File: src/rtl/ram64x8_arbiter_if.sv
// Request/grant/read-data signals for two requesters plus the shared RAM port.
// slave is the arbiter's view; master is the requesters-plus-RAM environment.
interface ram64x8_arbiter_if #(
    parameter int ADDR_W = 6,
    parameter int DATA_W = 8
);
    logic              a_req;
    logic              a_we;
    logic [ADDR_W-1:0] a_addr;
    logic [DATA_W-1:0] a_wdata;
    logic              a_gnt;
    logic              a_rvalid;
    logic [DATA_W-1:0] a_rdata;

    logic              b_req;
    logic              b_we;
    logic [ADDR_W-1:0] b_addr;
    logic [DATA_W-1:0] b_wdata;
    logic              b_gnt;
    logic              b_rvalid;
    logic [DATA_W-1:0] b_rdata;

    logic              ram_en;
    logic              ram_we;
    logic [ADDR_W-1:0] ram_addr;
    logic [DATA_W-1:0] ram_wdata;
    logic [DATA_W-1:0] ram_rdata;
    logic              busy;

    modport slave (
        input  a_req, a_we, a_addr, a_wdata,
        output a_gnt, a_rvalid, a_rdata,
        input  b_req, b_we, b_addr, b_wdata,
        output b_gnt, b_rvalid, b_rdata,
        output ram_en, ram_we, ram_addr, ram_wdata,
        input  ram_rdata,
        output busy
    );

    modport master (
        output a_req, a_we, a_addr, a_wdata,
        input  a_gnt, a_rvalid, a_rdata,
        output b_req, b_we, b_addr, b_wdata,
        input  b_gnt, b_rvalid, b_rdata,
        input  ram_en, ram_we, ram_addr, ram_wdata,
        output ram_rdata,
        input  busy
    );
endinterface

File: src/rtl/ram64x8_arbiter.sv
// Two-requester round-robin arbiter sequencing single-port accesses to ram64x8.
// Reads hold en/addr for an extra cycle because the RAM output is bank-gated by them.
module ram64x8_arbiter #(
    parameter int ADDR_W = 6,
    parameter int DATA_W = 8
) (
    input  logic               clk,
    input  logic               rst_n,
    ram64x8_arbiter_if.slave   bus
);
    typedef enum logic [1:0] {IDLE, ACC, HOLD} state_t;

    state_t            state_q, state_d;
    logic              en_q, en_d;
    logic              we_q, we_d;
    logic [ADDR_W-1:0] addr_q, addr_d;
    logic [DATA_W-1:0] wdata_q, wdata_d;
    logic              a_gnt_q, a_gnt_d;
    logic              b_gnt_q, b_gnt_d;
    logic              a_rvalid_q, a_rvalid_d;
    logic              b_rvalid_q, b_rvalid_d;
    logic [DATA_W-1:0] a_rdata_q, a_rdata_d;
    logic [DATA_W-1:0] b_rdata_q, b_rdata_d;
    logic              owner_q, owner_d;   // 1 = B
    logic              last_q, last_d;     // 1 = B won last
    logic              pick_b;

    always_ff @(posedge clk) begin
        if (!rst_n) begin
            state_q    <= IDLE;
            en_q       <= 1'b0;
            we_q       <= 1'b0;
            addr_q     <= '0;
            wdata_q    <= '0;
            a_gnt_q    <= 1'b0;
            b_gnt_q    <= 1'b0;
            a_rvalid_q <= 1'b0;
            b_rvalid_q <= 1'b0;
            a_rdata_q  <= '0;
            b_rdata_q  <= '0;
            owner_q    <= 1'b0;
            last_q     <= 1'b1;
        end else begin
            state_q    <= state_d;
            en_q       <= en_d;
            we_q       <= we_d;
            addr_q     <= addr_d;
            wdata_q    <= wdata_d;
            a_gnt_q    <= a_gnt_d;
            b_gnt_q    <= b_gnt_d;
            a_rvalid_q <= a_rvalid_d;
            b_rvalid_q <= b_rvalid_d;
            a_rdata_q  <= a_rdata_d;
            b_rdata_q  <= b_rdata_d;
            owner_q    <= owner_d;
            last_q     <= last_d;
        end
    end

    always_comb begin
        state_d    = state_q;
        en_d       = 1'b0;
        we_d       = 1'b0;
        addr_d     = addr_q;
        wdata_d    = wdata_q;
        a_gnt_d    = 1'b0;
        b_gnt_d    = 1'b0;
        a_rvalid_d = 1'b0;
        b_rvalid_d = 1'b0;
        a_rdata_d  = a_rdata_q;
        b_rdata_d  = b_rdata_q;
        owner_d    = owner_q;
        last_d     = last_q;
        pick_b     = 1'b0;

        case (state_q)
            IDLE: begin
                if (bus.a_req || bus.b_req) begin
                    // Under contention the requester that did not win last time goes first
                    pick_b  = bus.b_req && (!bus.a_req || !last_q);
                    we_d    = pick_b ? bus.b_we    : bus.a_we;
                    addr_d  = pick_b ? bus.b_addr  : bus.a_addr;
                    wdata_d = pick_b ? bus.b_wdata : bus.a_wdata;
                    en_d    = 1'b1;
                    a_gnt_d = !pick_b;
                    b_gnt_d = pick_b;
                    owner_d = pick_b;
                    last_d  = pick_b;
                    state_d = ACC;
                end
            end
            ACC: begin
                if (we_q) begin
                    state_d = IDLE;
                end else begin
                    en_d    = 1'b1;
                    state_d = HOLD;
                end
            end
            HOLD: begin
                if (owner_q) begin
                    b_rdata_d  = bus.ram_rdata;
                    b_rvalid_d = 1'b1;
                end else begin
                    a_rdata_d  = bus.ram_rdata;
                    a_rvalid_d = 1'b1;
                end
                state_d = IDLE;
            end
            default: state_d = IDLE;
        endcase
    end

    assign bus.ram_en    = en_q;
    assign bus.ram_we    = we_q;
    assign bus.ram_addr  = addr_q;
    assign bus.ram_wdata = wdata_q;
    assign bus.a_gnt     = a_gnt_q;
    assign bus.b_gnt     = b_gnt_q;
    assign bus.a_rvalid  = a_rvalid_q;
    assign bus.b_rvalid  = b_rvalid_q;
    assign bus.a_rdata   = a_rdata_q;
    assign bus.b_rdata   = b_rdata_q;
    assign bus.busy      = (state_q != IDLE);
endmodule

File: src/flat_wrapper.sv
// flat-port wrapper written by rule: the top's interface ports become plain ports
module ram64x8_arbiter_flat 
#(
    parameter int ADDR_W = 6,
    parameter int DATA_W = 8
)
  (clk, rst_n, bus_a_req, bus_a_we, bus_a_addr, bus_a_wdata, bus_a_gnt, bus_a_rvalid, bus_a_rdata, bus_b_req, bus_b_we, bus_b_addr, bus_b_wdata, bus_b_gnt, bus_b_rvalid, bus_b_rdata, bus_ram_en, bus_ram_we, bus_ram_addr, bus_ram_wdata, bus_ram_rdata, bus_busy);
  ram64x8_arbiter_if #(.ADDR_W(ADDR_W), .DATA_W(DATA_W)) bus_i ();
  input  logic clk;
  input  logic rst_n;
  input wire logic [$bits(bus_i.a_req)-1:0] bus_a_req;
  input wire logic [$bits(bus_i.a_we)-1:0] bus_a_we;
  input wire logic [$bits(bus_i.a_addr)-1:0] bus_a_addr;
  input wire logic [$bits(bus_i.a_wdata)-1:0] bus_a_wdata;
  output wire logic [$bits(bus_i.a_gnt)-1:0] bus_a_gnt;
  output wire logic [$bits(bus_i.a_rvalid)-1:0] bus_a_rvalid;
  output wire logic [$bits(bus_i.a_rdata)-1:0] bus_a_rdata;
  input wire logic [$bits(bus_i.b_req)-1:0] bus_b_req;
  input wire logic [$bits(bus_i.b_we)-1:0] bus_b_we;
  input wire logic [$bits(bus_i.b_addr)-1:0] bus_b_addr;
  input wire logic [$bits(bus_i.b_wdata)-1:0] bus_b_wdata;
  output wire logic [$bits(bus_i.b_gnt)-1:0] bus_b_gnt;
  output wire logic [$bits(bus_i.b_rvalid)-1:0] bus_b_rvalid;
  output wire logic [$bits(bus_i.b_rdata)-1:0] bus_b_rdata;
  output wire logic [$bits(bus_i.ram_en)-1:0] bus_ram_en;
  output wire logic [$bits(bus_i.ram_we)-1:0] bus_ram_we;
  output wire logic [$bits(bus_i.ram_addr)-1:0] bus_ram_addr;
  output wire logic [$bits(bus_i.ram_wdata)-1:0] bus_ram_wdata;
  input wire logic [$bits(bus_i.ram_rdata)-1:0] bus_ram_rdata;
  output wire logic [$bits(bus_i.busy)-1:0] bus_busy;
  assign bus_i.a_req = bus_a_req;
  assign bus_i.a_we = bus_a_we;
  assign bus_i.a_addr = bus_a_addr;
  assign bus_i.a_wdata = bus_a_wdata;
  assign bus_a_gnt = bus_i.a_gnt;
  assign bus_a_rvalid = bus_i.a_rvalid;
  assign bus_a_rdata = bus_i.a_rdata;
  assign bus_i.b_req = bus_b_req;
  assign bus_i.b_we = bus_b_we;
  assign bus_i.b_addr = bus_b_addr;
  assign bus_i.b_wdata = bus_b_wdata;
  assign bus_b_gnt = bus_i.b_gnt;
  assign bus_b_rvalid = bus_i.b_rvalid;
  assign bus_b_rdata = bus_i.b_rdata;
  assign bus_ram_en = bus_i.ram_en;
  assign bus_ram_we = bus_i.ram_we;
  assign bus_ram_addr = bus_i.ram_addr;
  assign bus_ram_wdata = bus_i.ram_wdata;
  assign bus_i.ram_rdata = bus_ram_rdata;
  assign bus_busy = bus_i.busy;
  ram64x8_arbiter #(.ADDR_W(ADDR_W), .DATA_W(DATA_W)) u_core (.clk(clk), .rst_n(rst_n), .bus(bus_i));
endmodule
File: config.mk
export PLATFORM = ihp-sg13g2
export DESIGN_NAME = ram64x8_arbiter_flat
export DESIGN_NICKNAME = d
export VERILOG_FILES = /design/src/rtl/ram64x8_arbiter_if.sv /design/src/rtl/ram64x8_arbiter.sv /design/src/flat_wrapper.sv
export SDC_FILE = /design/constraint.sdc
export NUM_CORES = 1
export LEC_CHECK = 0
export BUFFER_PORTS_ARGS = -buffer_cell sg13g2_buf_2
export CORE_MARGIN = 22
export CORE_UTILIZATION = 46
export DETAILED_ROUTE_END_ITERATION = 16
export MAX_ROUTING_LAYER = Metal4
export PLACE_DENSITY = 0.78
export RECOVER_POWER = 100
export SYNTH_ARGS = -nofsm -noshare
export SYNTH_HDL_FRONTEND = slang
export SYNTH_SLANG_ARGS = --single-unit
File: constraint.sdc
create_clock -name clk -period 0.8 [get_ports clk]
set_input_delay 0.04 -clock clk [delete_from_list [all_inputs] [get_ports clk]]
set_output_delay 0.04 -clock clk [all_outputs]
set_load 0.1 [all_outputs]
File: ihp-sg13g2_excerpts/config.mk
# From ihp-sg13g2/config.mk (excerpt)
# A value set with ?= is a default, which the design's own settings replace.
export DONT_USE_CELLS += \
sg13g2_lgcp_1 \
sg13g2_sighold \
sg13g2_slgcp_1 \
sg13g2_dfrbp_2
export IO_PLACER_V ?= Metal2
export IO_PLACER_H ?= Metal3
export CORE_MARGIN ?= 17.5
export PLACE_DENSITY ?= 0.65
export MIN_ROUTING_LAYER    ?= Metal2
export MAX_ROUTING_LAYER    ?= Metal5
File: ihp-sg13g2_excerpts/tech.lef
# From ihp-sg13g2/lef/sg13g2_tech.lef (excerpt)
LAYER Metal2
  TYPE ROUTING ;
  DIRECTION VERTICAL ;
  PITCH 0.48 ;
  WIDTH 0.20 ;
END Metal2
LAYER Metal3
  TYPE ROUTING ;
  DIRECTION HORIZONTAL ;
  PITCH 0.42 ;
  WIDTH 0.20 ;
END Metal3
LAYER Metal4
  TYPE ROUTING ;
  DIRECTION VERTICAL ;
  PITCH 0.48 ;
  WIDTH 0.20 ;
END Metal4
LAYER Metal5
  TYPE ROUTING ;
  DIRECTION HORIZONTAL ;
  PITCH 0.42 ;
  WIDTH 0.20 ;
END Metal5
# From ihp-sg13g2/lef/sg13g2_stdcell.lef (excerpt)
SITE CoreSite
  CLASS CORE ;
  SIZE 0.48 BY 3.78 ;
END CoreSite
File: ihp-sg13g2_excerpts/setRC.tcl
# From ihp-sg13g2/setRC.tcl (excerpt)
# kohm/um and pF/um, for estimates until the routed wires are extracted.
set_layer_rc -layer Metal2 -resistance 2.53519E-03 -capacitance 1.69121E-04
set_layer_rc -layer Metal3 -resistance 1.54329E-03 -capacitance 1.82832E-04
set_layer_rc -layer Metal4 -resistance 6.31424E-04 -capacitance 1.66454E-04
set_layer_rc -layer Metal5 -resistance 6.84051E-04 -capacitance 8.57431E-05
set_wire_rc -signal -resistance 2.07259E-03 -capacitance 1.73072E-04
set_wire_rc -clock -resistance 2.48603E-03 -capacitance 1.44812E-04
File: ihp-sg13g2_excerpts/cells.lib
/* An excerpt, not the whole library; the values are those that the flow read. It holds, for a
   selection of cell families, the type with the most total area after synthesis of run 1. It also
   covers part of the worst setup path after synthesis of run 1. Delay tables are given for some
   arcs of that path, cut to the rows and columns near its slews and loads. Further tables are
   examples, with their first few index points only. Other cells, attributes and tables are omitted.
   */
/* ihp-sg13g2/lib/sg13g2_stdcell_typ_1p20V_25C.lib */
library (sg13g2_stdcell_typ_1p20V_25C) {
  delay_model : table_lookup;
  capacitive_load_unit (1,pf);
  leakage_power_unit : "1pW";
  time_unit : "1ns";
  voltage_unit : "1V";
  nom_temperature : 25;
  nom_voltage : 1.2;
  operating_conditions (sg13g2_stdcell_typ_1p20V_25C) {
    process : 1;
    temperature : 25;
    voltage : 1.2;
  }
  lu_table_template (TIMING_DELAY_7x7ds1) {
    variable_1 : input_net_transition;
    variable_2 : total_output_net_capacitance;
  }
  power_lut_template (passive_POWER_7x1ds1) {
    variable_1 : input_transition_time;
  }
  cell (sg13g2_a221oi_1) {
    area : 14.5152;
    cell_leakage_power : 157.856;
    pin (Y) {
      direction : "output";
      function : "!((A1*A2)+(B1*B2)+C1)";
      max_capacitance : 0.3;
    }
    pin (A1) {
      direction : "input";
      capacitance : 0.00296655;
      rise_capacitance : 0.00294125;
      fall_capacitance : 0.00299185;
    }
    pin (A2) {
      direction : "input";
      capacitance : 0.00300247;
      rise_capacitance : 0.00305076;
      fall_capacitance : 0.00295419;
    }
    pin (B1) {
      direction : "input";
      capacitance : 0.00292453;
      rise_capacitance : 0.00291621;
      fall_capacitance : 0.00293285;
    }
    pin (B2) {
      direction : "input";
      capacitance : 0.00302059;
      rise_capacitance : 0.00308525;
      fall_capacitance : 0.00295594;
    }
    pin (C1) {
      direction : "input";
      capacitance : 0.0028559;
      rise_capacitance : 0.00293337;
      fall_capacitance : 0.00277843;
    }
  }
  cell (sg13g2_and2_1) {
    area : 9.072;
    cell_leakage_power : 137.61;
    pin (X) {
      direction : "output";
      function : "(A*B)";
      max_capacitance : 0.3;
    }
    pin (A) {
      direction : "input";
      capacitance : 0.00254256;
      rise_capacitance : 0.00254437;
      fall_capacitance : 0.00254074;
    }
    pin (B) {
      direction : "input";
      capacitance : 0.00253612;
      rise_capacitance : 0.0025895;
      fall_capacitance : 0.00248274;
    }
  }
  cell (sg13g2_and3_1) {
    area : 12.7008;
    pin (X) {
      direction : "output";
      function : "(A*B*C)";
      max_capacitance : 0.3;
      timing () {
        related_pin : "C";
        timing_sense : positive_unate;
        timing_type : combinational;
        cell_rise (TIMING_DELAY_7x7ds1) {
          index_1 ("0.0186, 0.0966");
          index_2 ("0.001, 0.0234, 0.039");
          values ( \
            "0.102966, 0.178324, 0.22243", \
            "0.132, 0.208011, 0.252019" \
          );
        }
      }
    }
    pin (A) {
      direction : "input";
      capacitance : 0.00253572;
      rise_capacitance : 0.0025286;
      fall_capacitance : 0.00254283;
    }
    pin (B) {
      direction : "input";
      capacitance : 0.00251441;
      rise_capacitance : 0.00255653;
      fall_capacitance : 0.00247229;
    }
    pin (C) {
      direction : "input";
      capacitance : 0.00252248;
      rise_capacitance : 0.00257661;
      fall_capacitance : 0.00246835;
    }
  }
  cell (sg13g2_buf_4) {
    area : 14.5152;
    pin (X) {
      direction : "output";
      function : "A";
      max_capacitance : 1.2;
      timing () {
        related_pin : "A";
        timing_sense : positive_unate;
        timing_type : combinational;
        cell_fall (TIMING_DELAY_7x7ds1) {
          index_1 ("0.0186, 0.0966");
          index_2 ("0.0936, 0.156");
          values ( \
            "0.126646, 0.162059", \
            "0.165055, 0.200625" \
          );
        }
      }
    }
    pin (A) {
      direction : "input";
      capacitance : 0.00370215;
      rise_capacitance : 0.0038592;
      fall_capacitance : 0.00354511;
    }
  }
  cell (sg13g2_dfrbpq_1) {
    area : 48.9888;
    cell_leakage_power : 510.516;
    pin (Q) {
      direction : "output";
      function : "IQ";
      max_capacitance : 0.3;
      timing () {
        related_pin : "CLK";
        timing_sense : non_unate;
        timing_type : rising_edge;
        cell_fall (TIMING_DELAY_7x7ds1) {
          index_1 ("0.0186, 0.0966");
          index_2 ("0.001, 0.0234");
          values ( \
            "0.154285, 0.209118", \
            "0.191894, 0.246853" \
          );
        }
      }
    }
    pin (CLK) {
      direction : "input";
      capacitance : 0.00276968;
      rise_capacitance : 0.00296935;
      fall_capacitance : 0.00253673;
      internal_power () {
        rise_power (passive_POWER_7x1ds1) {
          index_1 ("0.0186, 0.0966, 0.174");
          values ( \
            "0.0110468, 0.0106605, 0.0106869" \
          );
        }
      }
    }
    pin (D) {
      direction : "input";
      capacitance : 0.00141962;
      rise_capacitance : 0.00140953;
      fall_capacitance : 0.00142972;
    }
    pin (RESET_B) {
      direction : "input";
      capacitance : 0.00508666;
      rise_capacitance : 0.00509659;
      fall_capacitance : 0.00507838;
    }
    ff (IQ,IQN) {
      clear : "RESET_B'";
      clocked_on : "CLK";
      next_state : "D";
    }
  }
  cell (sg13g2_inv_4) {
    area : 10.8864;
    pin (Y) {
      direction : "output";
      function : "!(A)";
      max_capacitance : 1.2;
      timing () {
        related_pin : "A";
        timing_sense : negative_unate;
        timing_type : combinational;
        cell_fall (TIMING_DELAY_7x7ds1) {
          index_1 ("0.0186, 0.0966, 0.174");
          index_2 ("0.001, 0.0936");
          values ( \
            "0.0162646, 0.0721143", \
            "0.0319803, 0.117677", \
            "0.0399339, 0.151627" \
          );
        }
      }
    }
    pin (A) {
      direction : "input";
      capacitance : 0.0112211;
      rise_capacitance : 0.0114223;
      fall_capacitance : 0.0110198;
    }
  }
  cell (sg13g2_nand3b_1) {
    area : 12.7008;
    cell_leakage_power : 134.524;
    pin (Y) {
      direction : "output";
      function : "!(!A_N*B*C)";
      max_capacitance : 0.3;
    }
    pin (A_N) {
      direction : "input";
      capacitance : 0.00222256;
      rise_capacitance : 0.00225252;
      fall_capacitance : 0.00219259;
    }
    pin (B) {
      direction : "input";
      capacitance : 0.00297309;
      rise_capacitance : 0.00307879;
      fall_capacitance : 0.00286738;
    }
    pin (C) {
      direction : "input";
      capacitance : 0.00298984;
      rise_capacitance : 0.00311115;
      fall_capacitance : 0.00286853;
    }
  }
  cell (sg13g2_nor2_1) {
    area : 7.2576;
    pin (Y) {
      direction : "output";
      function : "!(A+B)";
      max_capacitance : 0.3;
      timing () {
        related_pin : "A";
        timing_sense : negative_unate;
        timing_type : combinational;
        cell_rise (TIMING_DELAY_7x7ds1) {
          index_1 ("0.0966, 0.174, 0.3294");
          index_2 ("0.001, 0.0234, 0.039");
          values ( \
            "0.0656106, 0.20404, 0.294121", \
            "0.078468, 0.231196, 0.322426", \
            "0.0942048, 0.278964, 0.376611" \
          );
        }
      }
    }
    pin (A) {
      direction : "input";
      capacitance : 0.00304068;
      rise_capacitance : 0.00301218;
      fall_capacitance : 0.00306918;
    }
    pin (B) {
      direction : "input";
      capacitance : 0.00291906;
      rise_capacitance : 0.00299277;
      fall_capacitance : 0.00284534;
    }
  }
  cell (sg13g2_o21ai_1) {
    area : 9.072;
    cell_leakage_power : 126.64;
    pin (Y) {
      direction : "output";
      function : "!((A1+A2)*B1)";
      max_capacitance : 0.3;
    }
    pin (A1) {
      direction : "input";
      capacitance : 0.00337155;
      rise_capacitance : 0.00346418;
      fall_capacitance : 0.00327892;
    }
    pin (A2) {
      direction : "input";
      capacitance : 0.0033406;
      rise_capacitance : 0.00352754;
      fall_capacitance : 0.00315366;
    }
    pin (B1) {
      direction : "input";
      capacitance : 0.00320963;
      rise_capacitance : 0.00329962;
      fall_capacitance : 0.00311964;
    }
  }
}
# Cells and area after synthesis of run 1, for the excerpt's cell types
synth_cells_by_type:
  columns: ["cell_type", "count", "area_um2"]
  rows:
  - ["dfrbpq_1", 40, 1959.6]
  - ["a221oi_1", 28, 406.4]
  - ["o21ai_1", 25, 226.8]
  - ["and2_1", 15, 136.1]
  - ["nand3b_1", 9, 114.3]
  - ["nor2_1", 5, 36.3]
  - ["buf_4", 2, 29.0]
  - ["inv_4", 2, 21.8]
  - ["and3_1", 1, 12.7]
  - ["other types (17)", 84, 718.5]
  - ["total", 211, 3661.5]

# Worst setup path after synthesis of run 1, arc by arc
# OpenSTA, ideal clock, no wires.
synth_launch:
  path_kind: "reg2reg"
  launch_clock_arrival_ns: 0.0000
synth_path_arcs:
  columns: ["cell_type", "arc", "edge_in_out", "input_slew_ns", "output_load_pF", "arc_delay_ns", "out_arrival_ns"]
  rows:
  - ["dfrbpq_1", "CLK->Q", "rise->fall", 0.0000, 0.0173, 0.1852, 0.1852]
  - ["nor2_2", "A->Y", "fall->rise", 0.0612, 0.0233, 0.1228, 0.3079]
  - ["inv_4", "A->Y", "rise->fall", 0.1169, 0.0286, 0.0616, 0.3695]
  - ["buf_4", "A->X", "fall->fall", 0.0439, 0.1267, 0.1579, 0.5274]
  - ["nor2_1", "A->Y", "fall->rise", 0.1083, 0.0054, 0.0954, 0.6228]
  - ["and3_1", "C->X", "rise->rise", 0.0718, 0.0014, 0.1242, 0.7469]
synth_path_end:
  t_arrival_ns: 0.7469
  required_time_ns: 0.6822
  slack_ns: -0.0647

==> metrics.csv, run 1 <==
stage,metric,value,unit
outcome,failing checks,negative setup slack,
sta,pins over their fanout limit,0,
routing,Vias/cell,5.52,
setup_path,reg2reg setup slack,-0.05,ns
global_route,grt total ovfl,0,
routing,routed wire length,9690,um
routing,DRT antenna net count,0,
routing,initial DRC count,135,
setup_path,Startpoint Class,register,
synthesis,post-synth top area share,0.535,
synthesis,post-synthesis compound-gate area fraction,0.221,
cts,clock-pin slew on the worst setup and hold paths,0.05,ns
sta,min Tclk post-route,0.852,ns
synthesis,yosys warns,1,
floorplan,Die ar.,17700,um2
synthesis,largest family of logic cells by synthesized area,compound AO/OA/AOI/OAI gates,
power,pwr/cell area,902,nW/um2
power,maximum vdd drop,6420,uV
global_route,first-pass GRT wire length,15000,um
floorplan,Tap Cells,0,
final_layout,synth-to-layout area growth,54.2,%
final_layout,diode count,0,
routing,DR WL/cell,24.6,um
routing,number of remaining DRC errors,0,
placed_design,I/O Buffers,78,
worst_hold_path,Hold Path Class,primary input to register,
placed_design,RD Place Congestion,0.684,
setup_path,cells along the critical path,nor2_2 > buf_2 > nand2b_2 > buf_8 > a221oi_1,
routing,Metal3 wire len,4080,um
routing,First-pass DRT Iterations,4,
cts,Root Driver,buf_4,
global_route,largest net degree at the start of global routing,9,
setup_path,Critical Path Sink,u_core.bus.ram_addr[3],
outcome,status,"finished, violations left",
cts,Longest Clk Path Bufs,2,
synthesis,Syn Inst Count,211,
power,static leakage,175,nW
placed_design,Placed Area,5000,um2
sta,setup TNS,-0.518,ns
floorplan,Initial Util,0.474,
routing,vias,2173,
sta,Slew Limit Headroom,0.908,
setup_path,r2r endpoint,u_core.bus.ram_addr[3],
floorplan,Core Rows,23,
setup_path,reg2reg start,u_core.state_q[1],
sta,worst-margin pin slew,0.231,ns
setup_path,crit path from,u_core.state_q[1],
setup_path,CP peak stage delay,0.20,ns
synthesis,post-synth top area cell,dfrbpq_1,
setup_path,critical path capture point type,register,
sta,Final setup violation count,22,
setup_path,Critical Path Fanout Max,6,
floorplan,core area,7720,um2
cts,TritonCTS Sinks,40,
routing,Metal4 wire len,409,um
sta,final setup skew,0.00831,ns
sta,Fmax,1170,MHz
sta,RSZ-0062 raised after global routing,true,
synthesis,simple-gate share of the synthesized area,0.155,
cts,CTS tree,done,
routing,DRT Metal2 WL,5200,um
synthesis,register area share after synthesis,0.535,
floorplan,die span in x,133,um
floorplan,die height,133,um
cts,"Clk Latency, worst-skew pair",0.23,ns
setup_path,slowest CP cell,dfrbpq_2,
sta,Slew Limit Fails,0,
power,total power,5.09,mW
setup_path,WP data required,0.88,ns
floorplan,IO Pins,79,
final_layout,fraction of layout cells with a size suffix above 1,0.322,
setup_path,CP Data Arrival Time,0.93,ns
synthesis,post-synth cell types,26,
global_route,total track usage,0.107,
synthesis,#FFs+latches synth,40,
final_layout,post-route cell area,5640,um2
cts,H-tree depth,3,
sta,Final Hold Violating Endpoints,0,
cts,TritonCTS Buffers,9,
synthesis,synth top area cells,"dfrbpq_1, a221oi_1, o21ai_1",
synthesis,Syn Area/Cell,17.4,um2
placed_design,HPWL Detailed,7380,um
setup_path,Critical Setup Path Class,register to register,
global_route,number of global-route vias before repair,2274,
synthesis,XOR/XNOR Fraction of Synth Area,0,
global_route,initial antenna violation count,0,
sta,worst setup margin,-0.0521,ns
synthesis,mux cell area share after synthesis,0,
sta,Final period util,1.07,
synthesis,Mapped Area,3660,um2
setup_path,r2r worst-path depth,5,
final_layout,Nets,432,
final_layout,Layout Utilization,0.731,
flow_run,MaxCap Viol Count,0,
[sequential cells by signal (all words and copies together) (netlist names)]
name                  count
u_core.bus.b_rvalid       1
u_core.bus.ram_we         1
u_core.bus.b_gnt          1
u_core.bus.a_gnt          1
u_core.bus.a_rvalid       1
u_core.state_q            2
u_core.bus.ram_en         1
u_core.bus.a_rdata        8
u_core.bus.ram_addr       6
u_core.owner_q            1
u_core.bus.b_rdata        8
u_core.last_q             1
u_core.bus.ram_wdata      8
[cells in the final DEF, fill, tap and decap left out, types with 10 or more instances in the layout]
| cell | instances |
|---|---|
| nand2_1 | 10 |
| o21ai_1 | 25 |
| buf_1 | 27 |
| buf_8 | 14 |
| inv_1 | 16 |
| and2_1 | 15 |
| nand3_1 | 11 |
| a221oi_1 | 28 |
| buf_2 | 88 |
| a21oi_1 | 17 |
| tiehi | 40 |
| dlygate4sd3_1 | 21 |
| buf_4 | 12 |
| dfrbpq_1 | 37 |
[repair_timing]
action | 4_1_cts | 5_1_grt
hold buffers | 21 | 0
pin swaps | 7 | 15
gates resized for setup | 11 | 5
gates cloned | 0 | 0
setup endpoints to repair | 31 | 37
setup buffers | 7 | 2
endpoints found under the hold margin | 25 | 0
[power breakdown]
part,internal (mW),switching [mW],total (mW)
logic,0.445,0.753,1.20
registers,2.86,0.0462,2.90
clock network,0.497,0.491,0.988
[metal layers]
| layer | vias up | global-route usage | part of all wire |
|---|---|---|---|
| Metal1 | 1114 | - | - |
| Metal5 | - | - | 0 |
| Metal2 | 971 | 0.202 | 0.54 |
| Metal3 | 88 | 0.115 | 0.42 |
| Metal4 | 0 | 0.00264 | 0.042 |
[cell families after synthesis]
logic type / Yosys count
compound gates: 72
simple gates: 60
flops: 40
buf+inv: 38
other cells: 1
[stage by stage]
| stage | std cells | setup WS, ns | hold WS, ns |
|---|---|---|---|
| after global placement | 351 | -0.0173 | 0.225 |
| after CTS | 393 | -0.0508 | 0.00726 |
| after floorplan | 250 | 0.00711 | 0.130 |
| after detailed placement | 351 | -0.0741 | 0.230 |
| after global routing | 394 | -0.0854 | 0.00151 |
| final | 394 | -0.0521 | 0.0109 |
[final cells by class]
class                           instances  area [um2]
Clock buffer                           15         174
Fill cell                             348        2080
Inverter                               19         116
Multi-Input combinational cell        132        1390
Sequential cell                        40        1970
Tie cell                               40         290
Timing Repair Buffer                  148        1710
[cell usage after synthesis (all sizes together)]
cell	instances
a21o	1
and2	15
a21oi	18
nor3	1
nand3b	9
inv	19
and3	1
nor4	1
nor2	6
nand3	11
tiehi	1
dfrbpq	40
nand2	11
nand2b	4
o21ai	25
buf	19
a221oi	28
nor2b	1
[worst min-delay path by stage]
stage / from / endpoint / slack, ns / cells after the start
final: bus_a_addr[2] / u_core.bus.ram_addr[2] / 0.01 / 3
after global routing: bus_a_addr[2] / u_core.bus.ram_addr[2] / 0.002 / 3
after CTS: bus_a_addr[2] / u_core.bus.ram_addr[2] / 0.007 / 3
after detailed placement: bus_ram_rdata[7] / u_core.bus.b_rdata[7] / 0.23 / 3
after global placement: bus_ram_rdata[5] / u_core.bus.a_rdata[5] / 0.23 / 3
after floorplan: rst_n / u_core.bus.a_gnt / 0.13 / 1
[critical path, delay by kind of cell (launching register included)]
| family | cells | cell delay [ns] |
|---|---|---|
| flops | 1 | 0.20 |
| buf+inv | 2 | 0.18 |
| compound gates | 1 | 0.17 |
| simple gates | 2 | 0.15 |
Power figures use the tool's default switching activity.
==> run 2: changes to the inputs <==
- PLACE_DENSITY: 0.78 -> 0.84
==> metrics.csv, run 2 (synthesis gave the netlist of run 1 again) <==
stage,metric,value,unit,change
setup_path,Critical Path Fanout Max,6,,unchanged
global_route,first-pass GRT wire length,13500,um,"was 15,000 um"
sta,RSZ-0062 raised after global routing,true,,unchanged
floorplan,Initial Util,0.474,,unchanged
routing,DRT Metal2 WL,5200,um,about the same
sta,min Tclk post-route,0.921,ns,was 0.852 ns
setup_path,critical path capture point type,register,,unchanged
power,maximum vdd drop,5650,uV,was 6420 uV
final_layout,Layout Utilization,0.729,,was 0.731
setup_path,"most used cell, CP",buf_2,,
power,static leakage,177,nW,was 175 nW
sta,Final period util,1.15,,was 1.07
floorplan,Core Rows,23,,unchanged
outcome,failing checks,negative setup slack,,unchanged
final_layout,"commonest non-fill, non-tap cell in the layout",buf_2,,unchanged
routing,initial DRC count,146,,was 135
floorplan,IO Pins,79,,unchanged
setup_path,CP Depth,5,,unchanged
floorplan,die height,133,um,unchanged
final_layout,fraction of layout cells with a size suffix above 1,0.317,,was 0.322
floorplan,core area,7720,um2,unchanged
routing,Vias/cell,5.36,,was 5.52
sta,pins over their fanout limit,0,,unchanged
cts,TritonCTS Buffers,9,,unchanged
sta,worst setup margin,-0.121,ns,was -0.0521 ns
setup_path,"delay-heaviest family, CP",buffers and inverters,,was flip-flops
cts,CTS tree,done,,unchanged
routing,DRT antenna net count,0,,unchanged
global_route,grt total ovfl,0,,unchanged
placed_design,RD Place Congestion,0.718,,was 0.684
global_route,number of global-route vias before repair,2076,,"was 2,274"
cts,TritonCTS Sinks,40,,unchanged
cts,clock-pin slew on the worst setup and hold paths,0.04,ns,was 0.05 ns
setup_path,CP peak stage delay,0.19,ns,was 0.20 ns
sta,worst-margin pin slew,0.224,ns,was 0.231 ns
setup_path,Startpoint Class,register,,unchanged
flow_run,MaxCap Viol Count,0,,unchanged
sta,Final Hold Violating Endpoints,0,,unchanged
power,total power,5.07,mW,was 5.09 mW
setup_path,WP data required,0.87,ns,was 0.88 ns
global_route,initial antenna violation count,0,,unchanged
setup_path,CP Data Arrival Time,0.99,ns,was 0.93 ns
sta,Fmax,1090,MHz,was 1170 MHz
final_layout,synth-to-layout area growth,53.7,%,was 54.2%
floorplan,Die ar.,17700,um2,unchanged
global_route,total track usage,0.0974,,was 0.107
sta,final setup skew,0.00957,ns,was 0.00831 ns
routing,routed wire length,9620,um,was 9690 um
outcome,status,"finished, violations left",,unchanged
setup_path,worst path buffer plus inverter count,2,,unchanged
setup_path,Critical Setup Path Class,register to register,,unchanged
placed_design,I/O Buffers,78,,unchanged
sta,Slew Limit Fails,0,,unchanged
final_layout,"commonest non-fill, non-tap cells in the layout","buf_2, tiehi, dfrbpq_1",,unchanged
setup_path,r2r worst-path depth,5,,unchanged
final_layout,diode count,0,,unchanged
floorplan,die span in x,133,um,unchanged
routing,number of remaining DRC errors,0,,unchanged
setup_path,cells along the critical path,nor2_2 > buf_2 > nand2b_2 > buf_2 > a221oi_1,,was nor2_2 > buf_2 > nand2b_2 > buf_8 > a221oi_1
routing,vias,2097,,"was 2,173"
sta,Slew Limit Headroom,0.911,,was 0.908
sta,Final setup violation count,26,,was 22
worst_hold_path,Hold Path Class,primary input to register,,unchanged
routing,DR WL/cell,24.6,um,about the same
setup_path,slowest CP cell,dfrbpq_2,,unchanged
final_layout,Nets,429,,was 432
routing,First-pass DRT Iterations,4,,unchanged
placed_design,HPWL Detailed,7190,um,was 7380 um
final_layout,Fillers,352,,was 348
cts,H-tree depth,3,,unchanged
worst_hold_path,Hold Path Depth,3,,unchanged
routing,Metal3 wire len,4100,um,was 4080 um
routing,Metal4 wire len,325,um,was 409 um
cts,"Clk Latency, worst-skew pair",0.23,ns,about the same
floorplan,Tap Cells,0,,unchanged
cts,Longest Clk Path Bufs,2,,unchanged
cts,Root Driver,buf_4,,unchanged
power,pwr/cell area,901,nW/um2,was 902 nW/um2
global_route,largest net degree at the start of global routing,9,,unchanged
run 2: changes by cell type in the layout (fill, tap and decap cells not counted), sizes merged:
| cell | delta |
|---|---|
| dlygate4sd3 | +3 |
| buf | -6 |
run 2: worst register-to-register path, stage by stage (launching register included):
cell	delay, ns
dfrbpq_2	0.19
nor2_2	0.10
buf_2	0.11
nand2b_2	0.06
buf_2	0.12
a221oi_1	0.19
run 2: stage by stage:
stage	setup TNS, ns	setup WS [ns]	area, um2	cells	hold WS (ns)
floorplan	0	0.00711	3980	250	0.130
global placement	0	0.0138	4860	344	0.226
detailed placement	-0.218	-0.0622	4860	344	0.228
CTS	-0.969	-0.0592	5370	380	0.000813
global route	-2.61	-0.152	5630	391	0.00268
finish	-1.18	-0.121	5630	391	0.0159
run 2: what timing repair did:
item | in CTS | in global routing
hold buffers | 16 | 8
setup endpoints to repair | 14 | 40
setup buffers | 5 | 4
endpoints found under the hold margin | 17 | 7
resized for setup | 7 | 15
pin swaps | 7 | 9
run 2: final timing paths:
kind | start | endpoint | slack [ns]
hold reg to reg | u_core.bus.ram_we | u_core.state_q[1] | 0.28
hold / removal | bus_a_addr[2] | u_core.bus.ram_addr[2] | 0.02
setup / recovery | u_core.state_q[0] | u_core.bus.ram_wdata[6] | -0.12
setup reg to reg | u_core.state_q[0] | u_core.bus.ram_wdata[6] | -0.12
run 2: power by group:
part	switching, mW	internal (mW)
Combinational	0.759	0.453
Clock	0.460	0.496
Sequential	0.0427	2.86
run 2: layer usage:
| layer | up-vias | global-route usage | part of all wire |
|---|---|---|---|
| Metal1 | 1104 | - | - |
| Metal2 | 940 | 0.176 | 0.54 |
| Metal3 | 53 | 0.111 | 0.43 |
| Metal4 | 0 | 0 | 0.034 |
| Metal5 | - | - | 0 |
run 2: area by class of cell:
class	instances	area, um2	area share
multi-input cells	132	1390	0.248
repair buffers	145	1690	0.300
clock buffers	15	174	0.0309
inverters	19	116	0.0206
tie cells	40	290	0.0516
flip-flops and latches	40	1970	0.349
==> run 3: changes to the inputs <==
- MAX_ROUTING_LAYER: Metal4 -> unset
- SLEW_MARGIN: unset -> 20
==> metrics.csv, run 3 (synthesis gave the netlist of run 1 again) <==
stage,metric,value,unit,change
outcome,status,"finished, violations left",,unchanged
outcome,failing checks,negative setup slack,,unchanged
sta,worst hold slack,0.00709,ns,was 0.0159 ns
routing,Vias/cell,5.46,,was 5.36
power,switching part of the total,0.253,,was 0.249
sta,worst-margin pin slew,0.227,ns,was 0.224 ns
floorplan,core area,7720,um2,unchanged
routing,First-pass DRT Iterations,4,,unchanged
global_route,number of global-route vias before repair,2080,,"was 2,076"
setup_path,Critical Setup Path Class,register to register,,unchanged
floorplan,die height,133,um,unchanged
cts,clock-pin slew on the worst setup and hold paths,0.04,ns,about the same
floorplan,die span in x,133,um,unchanged
floorplan,Core Rows,23,,unchanged
sta,Final setup violation count,26,,unchanged
setup_path,reg2reg setup slack,-0.13,ns,was -0.12 ns
floorplan,Die ar.,17700,um2,unchanged
power,pwr/cell area,903,nW/um2,was 901 nW/um2
final_layout,synth-to-layout area growth,54.4,%,was 53.7%
setup_path,Critical Path Fanout Max,6,,unchanged
cts,H-tree depth,3,,unchanged
sta,pins over their fanout limit,0,,unchanged
cts,Root Driver,buf_4,,unchanged
setup_path,WP data required,0.87,ns,about the same
power,static leakage,175,nW,was 177 nW
global_route,initial antenna violation count,0,,unchanged
placed_design,I/O Buffers,78,,unchanged
cts,CTS tree,done,,unchanged
sta,Final period util,1.16,,was 1.15
sta,final setup skew,0.0111,ns,was 0.00957 ns
floorplan,IO Pins,79,,unchanged
final_layout,Nets,430,,was 429
placed_design,RD Place Congestion,0.574,,was 0.718
sta,Slew Limit Fails,0,,unchanged
final_layout,"commonest non-fill, non-tap cell in the layout",buf_2,,unchanged
setup_path,reg2reg start,u_core.state_q[0],,unchanged
routing,routed wire length,9940,um,was 9620 um
final_layout,diode count,0,,unchanged
global_route,first-pass GRT wire length,13400,um,"was 13,500 um"
sta,min Tclk post-route,0.932,ns,was 0.921 ns
global_route,grt total ovfl,0,,unchanged
power,Switch Pwr,1.29,mW,was 1.26 mW
power,Logic pwr share,0.239,,about the same
sta,Fmax,1070,MHz,was 1090 MHz
placed_design,Placed Area,4860,um2,unchanged
setup_path,crit path from,u_core.state_q[0],,unchanged
sta,setup TNS,-1.36,ns,was -1.18 ns
final_layout,fraction of layout cells with a size suffix above 1,0.319,,was 0.317
setup_path,Startpoint Class,register,,unchanged
power,Pint,3.81,mW,about the same
final_layout,post-route cell area,5650,um2,was 5630 um2
routing,initial DRC count,144,,was 146
global_route,total track usage,0.0698,,was 0.0974
cts,"Clk Latency, worst-skew pair",0.24,ns,was 0.23 ns
cts,TritonCTS Buffers,9,,unchanged
setup_path,r2r endpoint,u_core.bus.ram_wdata[6],,unchanged
routing,DRT antenna net count,0,,unchanged
power,Reg power frac,0.569,,was 0.572
floorplan,Initial Util,0.474,,unchanged
setup_path,CP Data Arrival Time,1.01,ns,was 0.99 ns
setup_path,r2r worst-path depth,5,,unchanged
cts,Longest Clk Path Bufs,2,,unchanged
routing,vias,2140,,"was 2,097"
power,power share of the clock group,0.192,,was 0.189
sta,Final Hold Violating Endpoints,0,,unchanged
floorplan,Tap Cells,0,,unchanged
setup_path,Critical Path Sink,u_core.bus.ram_wdata[6],,unchanged
worst_hold_path,Hold Path Class,primary input to register,,unchanged
final_layout,Layout Utilization,0.732,,was 0.729
routing,number of remaining DRC errors,0,,unchanged
global_route,largest net degree at the start of global routing,9,,unchanged
cts,TritonCTS Sinks,40,,unchanged
sta,Slew Limit Headroom,0.910,,was 0.911
flow_run,MaxCap Viol Count,0,,unchanged
final_layout,"commonest non-fill, non-tap cells in the layout","buf_2, tiehi, dfrbpq_1",,unchanged
routing,DR WL/cell,25.4,um,was 24.6 um
sta,RSZ-0062 raised after global routing,true,,unchanged
power,maximum vdd drop,7740,uV,was 5650 uV
placed_design,HPWL Detailed,7190,um,unchanged
sta,worst setup margin,-0.132,ns,was -0.121 ns
setup_path,critical path capture point type,register,,unchanged
run 3: area by class of cell:
| cell class | instances | area [um2] |
|---|---|---|
| Fill cell | 354 | 2070 |
| Sequential cell | 40 | 1970 |
| Timing Repair Buffer | 146 | 1710 |
| Multi-Input combinational cell | 132 | 1390 |
| Tie cell | 40 | 290 |
| Clock buffer | 15 | 174 |
| Inverter | 19 | 116 |
run 3: worst min path at each step:
stage	start	endpoint	slack, ns	cells past startpoint
floorplan	rst_n	u_core.bus.a_gnt	0.13	1
global placement	bus_a_wdata[4]	u_core.bus.ram_wdata[4]	0.23	3
detailed placement	rst_n	u_core.bus.a_gnt	0.23	2
CTS	bus_a_we	u_core.bus.ram_we	0.0008	3
global route	bus_a_addr[2]	u_core.bus.ram_addr[2]	0.0003	3
finish	bus_a_addr[2]	u_core.bus.ram_addr[2]	0.007	3
run 3: worst max-delay path, stage by stage (launching register included):
cell      delay (ns)
dfrbpq_2        0.19
nor2_2          0.10
buf_2           0.11
nand2b_2        0.06
buf_2           0.12
a221oi_1        0.19
run 3: stage by stage:
| step | setup slack, ns | power, mW | instances |
|---|---|---|---|
| after floorplan | 0.00711 | 3.67 | 250 |
| after global placement | 0.0138 | 3.95 | 344 |
| after detailed placement | -0.0622 | 3.97 | 344 |
| after CTS | -0.0592 | 5.00 | 380 |
| after global routing | -0.150 | 5.26 | 392 |
| final | -0.132 | 5.11 | 392 |
run 3: routing by layer:
metal | vias to the layer above | GRT usage | share of wire | wire length, um
Metal1 | 1113 | - | - | -
Metal5 | - | 0 | 0.00040 | 4
Metal2 | 966 | 0.176 | 0.54 | 5360
Metal3 | 59 | 0.111 | 0.42 | 4160
Metal4 | 2 | 0 | 0.042 | 417
run 3: timing repair:
item | in CTS | in global routing
setup buffers | 5 | 4
gates resized for setup | 7 | 15
pin swaps | 7 | 9
endpoints found under the setup margin | 14 | 40
hold buffers | 16 | 9
endpoints found under the hold margin | 17 | 8
run 3: power groups by stage:
stage	sequential, mW	clock [mW]	combinational (mW)
after global routing	2.91	1.07	1.28
after floorplan	3.31	0	0.358
after CTS	2.90	0.984	1.11
after detailed placement	2.94	0	1.03
after global placement	2.93	0	1.01
final	2.90	0.981	1.22
